[src/rtl/ins_mem_loader.sv]
// ins_mem_loader: streams 32-bit instruction words into a byte-wide, big-endian instruction memory
// Ports: CLK/Reset (sync, active-low); start pulse begins a load at byte 0;
//   in_valid/in_ready/in_word/in_last form the word stream; mem_we/mem_addr/mem_wdata
//   drive the memory write port, mem_rdata is its combinational read byte;
//   InsMemRW=1 while the loader owns the memory; loading/done/word_count report progress;
//   err_overflow and err_verify are sticky error flags.
// Optional feature: define INS_MEM_LOADER_VERIFY_EN to read back and compare every word
//   after it is written (err_verify is constant 0 otherwise).
module ins_mem_loader #(
  parameter int MEM_BYTES = 128,
  parameter int CNT_W = 6
) (
  input  logic             CLK,
  input  logic             Reset,
  input  logic             start,
  input  logic             in_valid,
  output logic             in_ready,
  input  logic [31:0]      in_word,
  input  logic             in_last,
  output logic             mem_we,
  output logic [31:0]      mem_addr,
  output logic [7:0]       mem_wdata,
  input  logic [7:0]       mem_rdata,
  output logic             InsMemRW,
  output logic             loading,
  output logic             done,
  output logic [CNT_W-1:0] word_count,
  output logic             err_overflow,
  output logic             err_verify
);
`ifdef INS_MEM_LOADER_VERIFY_EN
  typedef enum logic [2:0] {IDLE, ACCEPT, WRITE, DONE, VERIFY} state_t;
`else
  typedef enum logic [1:0] {IDLE, ACCEPT, WRITE, DONE} state_t;
  logic unused_rdata;
  assign unused_rdata = ^mem_rdata;
  assign err_verify = 1'b0;
`endif
  localparam logic [31:0] LAST_PTR = 32'(MEM_BYTES - 4);
  state_t      state;
  logic [31:0] ptr;
  logic [1:0]  idx;
  logic [31:0] word_q;
  logic        last_q;
  // big-endian byte select: index 0 is bits [31:24]
  function automatic logic [7:0] sel(input logic [31:0] w, input logic [1:0] i);
    logic [31:0] s;
    s = w >> {~i, 3'b000};
    return s[7:0];
  endfunction
  always_ff @(posedge CLK) begin
    if (!Reset) begin
      state        <= IDLE;
      ptr          <= '0;
      idx          <= '0;
      word_q       <= '0;
      last_q       <= 1'b0;
      in_ready     <= 1'b0;
      mem_we       <= 1'b0;
      mem_addr     <= '0;
      mem_wdata    <= '0;
      InsMemRW     <= 1'b0;
      loading      <= 1'b0;
      done         <= 1'b0;
      word_count   <= '0;
      err_overflow <= 1'b0;
`ifdef INS_MEM_LOADER_VERIFY_EN
      err_verify   <= 1'b0;
`endif
    end else begin
      case (state)
        IDLE, DONE: if (start) begin
          state        <= ACCEPT;
          ptr          <= '0;
          word_count   <= '0;
          done         <= 1'b0;
          err_overflow <= 1'b0;
`ifdef INS_MEM_LOADER_VERIFY_EN
          err_verify   <= 1'b0;
`endif
          InsMemRW     <= 1'b1;
          loading      <= 1'b1;
          in_ready     <= 1'b1;
        end
        ACCEPT: if (in_valid) begin
          word_q   <= in_word;
          last_q   <= in_last;
          in_ready <= 1'b0;
          // no room for a whole word: reject it before touching memory
          if (ptr > LAST_PTR) begin
            state        <= DONE;
            err_overflow <= 1'b1;
            done         <= 1'b1;
            loading      <= 1'b0;
            InsMemRW     <= 1'b0;
          end else begin
            state     <= WRITE;
            idx       <= 2'd0;
            mem_we    <= 1'b1;
            mem_addr  <= ptr;
            mem_wdata <= in_word[31:24];
          end
        end
        WRITE: if (idx != 2'd3) begin
          idx       <= idx + 2'd1;
          mem_addr  <= ptr + 32'(idx + 2'd1);
          mem_wdata <= sel(word_q, idx + 2'd1);
        end else begin
          mem_we <= 1'b0;
`ifdef INS_MEM_LOADER_VERIFY_EN
          state    <= VERIFY;
          idx      <= 2'd0;
          InsMemRW <= 1'b0;
          mem_addr <= ptr;
`else
          ptr        <= ptr + 32'd4;
          word_count <= word_count + 1'b1;
          if (last_q) begin
            state    <= DONE;
            done     <= 1'b1;
            loading  <= 1'b0;
            InsMemRW <= 1'b0;
          end else begin
            state    <= ACCEPT;
            in_ready <= 1'b1;
          end
`endif
        end
`ifdef INS_MEM_LOADER_VERIFY_EN
        VERIFY: begin
          if (mem_rdata != sel(word_q, idx)) err_verify <= 1'b1;
          if (idx != 2'd3) begin
            idx      <= idx + 2'd1;
            mem_addr <= ptr + 32'(idx + 2'd1);
          end else begin
            ptr        <= ptr + 32'd4;
            word_count <= word_count + 1'b1;
            if (last_q) begin
              state   <= DONE;
              done    <= 1'b1;
              loading <= 1'b0;
            end else begin
              state    <= ACCEPT;
              in_ready <= 1'b1;
              InsMemRW <= 1'b1;
            end
          end
        end
`endif
        default: state <= IDLE;
      endcase
    end
  end
endmodule

[config.mk]
export PLATFORM = asap7
export DESIGN_NAME = ins_mem_loader
export DESIGN_NICKNAME = d
export VERILOG_FILES = /design/src/rtl/ins_mem_loader.sv
export SDC_FILE = /design/constraint.sdc
export NUM_CORES = 1
export LEC_CHECK = 0
export BUFFER_PORTS_ARGS = -buffer_cell BUFx4_ASAP7_75t_R
export CAP_MARGIN = 20
export CORE_MARGIN = 0.75
export CORE_UTILIZATION = 55
export CORNER = WC
export DETAILED_ROUTE_END_ITERATION = 10
export PLACE_DENSITY = 0.86
export SYNTH_ARGS = -nofsm -noshare
export SYNTH_HDL_FRONTEND = slang
export SYNTH_SLANG_ARGS = --single-unit
[constraint.sdc]
# times in ps, capacitances in fF
create_clock -name CLK -period 505 [get_ports CLK]
set_input_delay 25.25 -clock CLK [delete_from_list [all_inputs] [get_ports CLK]]
set_output_delay 25.25 -clock CLK [all_outputs]
set_load 5 [all_outputs]
==> flow_metrics.env <==
export IMPL_coreArea_um2=170
export IMPL_postLayoutSetupSlackWorst_ps=31.6
export IMPL_diodes=0
export IMPL_worstMarginPinSlew_ps=218
export IMPL_synth_top_area_share_pct=35.7
export IMPL_yosysWarningCount=1
export IMPL_post_drt_wl_per_cell_um=1.99
export IMPL_final_cells=1012
export IMPL_viasPerCell=7.27
export IMPL_worstSkewPairLatency_ps=125
export IMPL_cts_tree="built"
export IMPL_grt_pass1_vias=6905
export IMPL_firstDrtPassIters=4
export IMPL_r2r_start="ptr[17]"
export IMPL_p_leak_nw=1710
export IMPL_syn_area_per_cell_um2=0.121
export IMPL_yosysMostFrequentCell="DFFHQNx1"
export IMPL_timing_critical_path_slowest_stage_cell="DFFHQNx1"
export IMPL_start_util_pct=56.1
export IMPL_rrSetupSlack_ps=32
export IMPL_ctsRootBufferMaster="BUFx4"
export IMPL_cp_required_ps=618
export IMPL_path_cells="BUFx2 -> NOR3x1 -> AND5x1 -> AND5x1 -> XNOR2x2 -> AND2x2"
export IMPL_io_buffer_count=88
export IMPL_wl_um=2010
export IMPL_grt_max_degree=71
export IMPL_drt_iter0_drc=179
export IMPL_ys_types=37
export IMPL_finalMaxSlewViolations=0
export IMPL_synthTopCellsByCount="DFFHQNx1 (117), BUFx2 (106), INVx1 (97)"
export IMPL_grt_pass1_wl_um=3200
export IMPL_hold_buffers=68
export IMPL_dieArea_um2=215
export IMPL_dp_hpwl_um=1330
export IMPL_ctsHtreeMaxLevel=4
export IMPL_holdWs_ps=9.23
export IMPL_synth_area_leaders="DFFHQNx1 (36%), OA211x2 (8.6%), BUFx2 (8.1%)"
export IMPL_hold_path_depth=2
export IMPL_io_pins=98
export IMPL_fin_crit_ps=473
export IMPL_drive_gt1_share_pct=48.3
export IMPL_synth_seq_cells=117
export IMPL_clk_path_buf_depth=2
export IMPL_tns_ps=0
export IMPL_status="finished clean"
export IMPL_relSlewSlack_pct=32.0
export IMPL_cap_violations=0
export IMPL_postCtsSetupRepairBufs=0
export IMPL_min_from="Reset"
export IMPL_place_congestion=0.560
export IMPL_nets=948
export IMPL_path_class="reg2reg"
export IMPL_period_share_pct=93.8
export IMPL_critPathMaxFanout=6
export IMPL_syn_num_nets=836
export IMPL_worstSetupEndpointType="flop"
export IMPL_grt_use_total_pct=11.6
export IMPL_ys_async_sr_fraction_pct=0
export IMPL_clock_skew_ps=9.02
export IMPL_cp_buffers_inverters=1
export IMPL_fp_dieW_um=14.7
export IMPL_powerDensity_nw_per_um2=5150
export IMPL_dpl_cell_count=912
export IMPL_rsz0062_at_grt="no"
export IMPL_drc=0
export IMPL_setup_viol=0
export IMPL_cts_buffers=17
export IMPL_hold_path_end="mem_addr[9]"
export IMPL_clkSlewWorstSetupHoldPaths_ps=21
export IMPL_yosysTopAreaCell="DFFHQNx1"
export IMPL_max_stage_delay_ps=105
export IMPL_startpoint_type="flop"
export IMPL_r2r_end="ptr[25]"
export IMPL_synth_area_um2=95.5
export IMPL_nFillCells=765
export IMPL_grt_overflow=0
export IMPL_die_height_um=14.7
export IMPL_irDropWorstVdd_mv=2.35
export IMPL_min_path_type="in2reg"
export IMPL_reg2reg_depth=6
export IMPL_ctsResizeCount=0
export IMPL_final_hold_violation_count=0
export IMPL_crit_start="ptr[17]"
export IMPL_ys_flop_type="DFFHQNx1"
export IMPL_crit_family="simple AND/OR/NAND/NOR gates"
export IMPL_synthToLayoutAreaGrowth_pct=18.9
export IMPL_num_vias=7356
export IMPL_postRouteAntennaNets=0
export IMPL_netlist_instances=791
export IMPL_row_count=48
export IMPL_fmax_mhz=2110
export IMPL_clock_sinks=117
export IMPL_post_place_ws_ps=45.9
export IMPL_critPathArrivalTime_ps=586
export IMPL_crit_top_cell="AND5x1"
export IMPL_yosysSeqAreaShare_pct=35.7
## cell type report
class	instances	area, um^2	share of cell area (%)
inverters	97	4.24	3.74
repair buffers	210	18.4	16.2
clock buffers	25	5.44	4.79
clock inverters	7	0.569	0.501
flip-flops and latches	117	34.1	30.1
tie cells	1	0.0437	0.0385
multi-input cells	459	47.9	42.2
well taps	96	2.80	2.47
## metrics by stage
| step | area (um^2) | power (mW) | utilization (%) |
|---|---|---|---|
| after floorplan | 95.5 | 0.297 | - |
| after global placement | 103 | 0.307 | 60.3 |
| after detailed placement | 103 | 0.307 | 60.3 |
| after CTS | 114 | 0.584 | 66.8 |
| after global routing | 114 | 0.596 | 66.8 |
| final | 114 | 0.585 | 66.8 |
## worst reg2reg max path, stage by stage (launching register included)
cell and delay (ps):
DFFHQNx1 105, BUFx2 53, NOR3x1 43, AND5x1 95, AND5x1 80, XNOR2x2 59
AND2x2 29
## worst max path at each step
stage             endpoint  slack (ps)  depth (start not counted)
6_report           ptr[25]          32                          6
3_5_place_dp       ptr[20]          46                          5
4_1_cts        mem_addr[0]          35                          3
3_3_place_gp       ptr[25]          46                          6
2_1_floorplan      ptr[18]          19                          9
5_1_grt        mem_addr[0]          19                          3
## layout by cell type (no fill, tap or decap), types with 2 or more instances in the layout
master	instances
INVx5	2
AND4x1	20
AND2x2	42
AND3x1	40
OA211x2	70
BUFx6f	7
OA21x2	50
BUFx4	89
OR2x2	7
AO32x1	16
BUFx24	3
BUFx10	18
INVx1	97
OR3x1	38
BUFx2	113
OAI21x1	6
OR4x2	3
AND5x1	4
AOI21x1	13
OR5x2	2
AO221x1	6
NAND2x1	44
BUFx3	2
OR4x1	7
AO21x1	38
NOR2x1	14
XNOR2x2	16
AOI211x1	2
DFFHQNx1	116
BUFx4f	3
NOR3x1	9
OR5x1	2
INVx3	5
XOR2x2	4
## metal layers
metal,up-vias,wire (um),GRT usage [%]
M3,465,1090,26.3
M2,3927,680,23.7
M1,2891,-,-
M6,0,0,0
M4,73,192,3.33
M7,-,0,0
M5,0,48,2.65
## flip-flops by register name (all words and copies together) (netlist names)
name / cells
mem_we: 1
word_q: 32
mem_wdata: 8
loading: 1
mem_addr: 32
last_q: 1
state: 2
word_count: 6
in_ready: 1
err_overflow: 1
idx: 1
done: 1
ptr: 30
## report_power, final
| part | switching [mW] | internal (mW) | total (mW) | leakage, nW |
|---|---|---|---|---|
| sequential | 0.00365 | 0.228 | 0.231 | 302 |
| combinational | 0.0382 | 0.0374 | 0.0769 | 1290 |
| clock | 0.0943 | 0.182 | 0.276 | 122 |
| total | 0.136 | 0.447 | 0.585 | 1710 |
## cell families (layout without fill, tap and decap cells)
| kind of cell | Yosys count | count (layout) | share of synthesized area [%] |
|---|---|---|---|
| compound gates | 205 | 205 | 23.8 |
| buf+inv | 214 | 339 | 14.0 |
| xor+xnor | 20 | 20 | 3.36 |
| other cells | 1 | 1 | 0.0458 |
| flops | 117 | 117 | 35.7 |
| simple gates | 234 | 234 | 23.0 |
No activity file was read; power rests on OpenSTA's default activity.
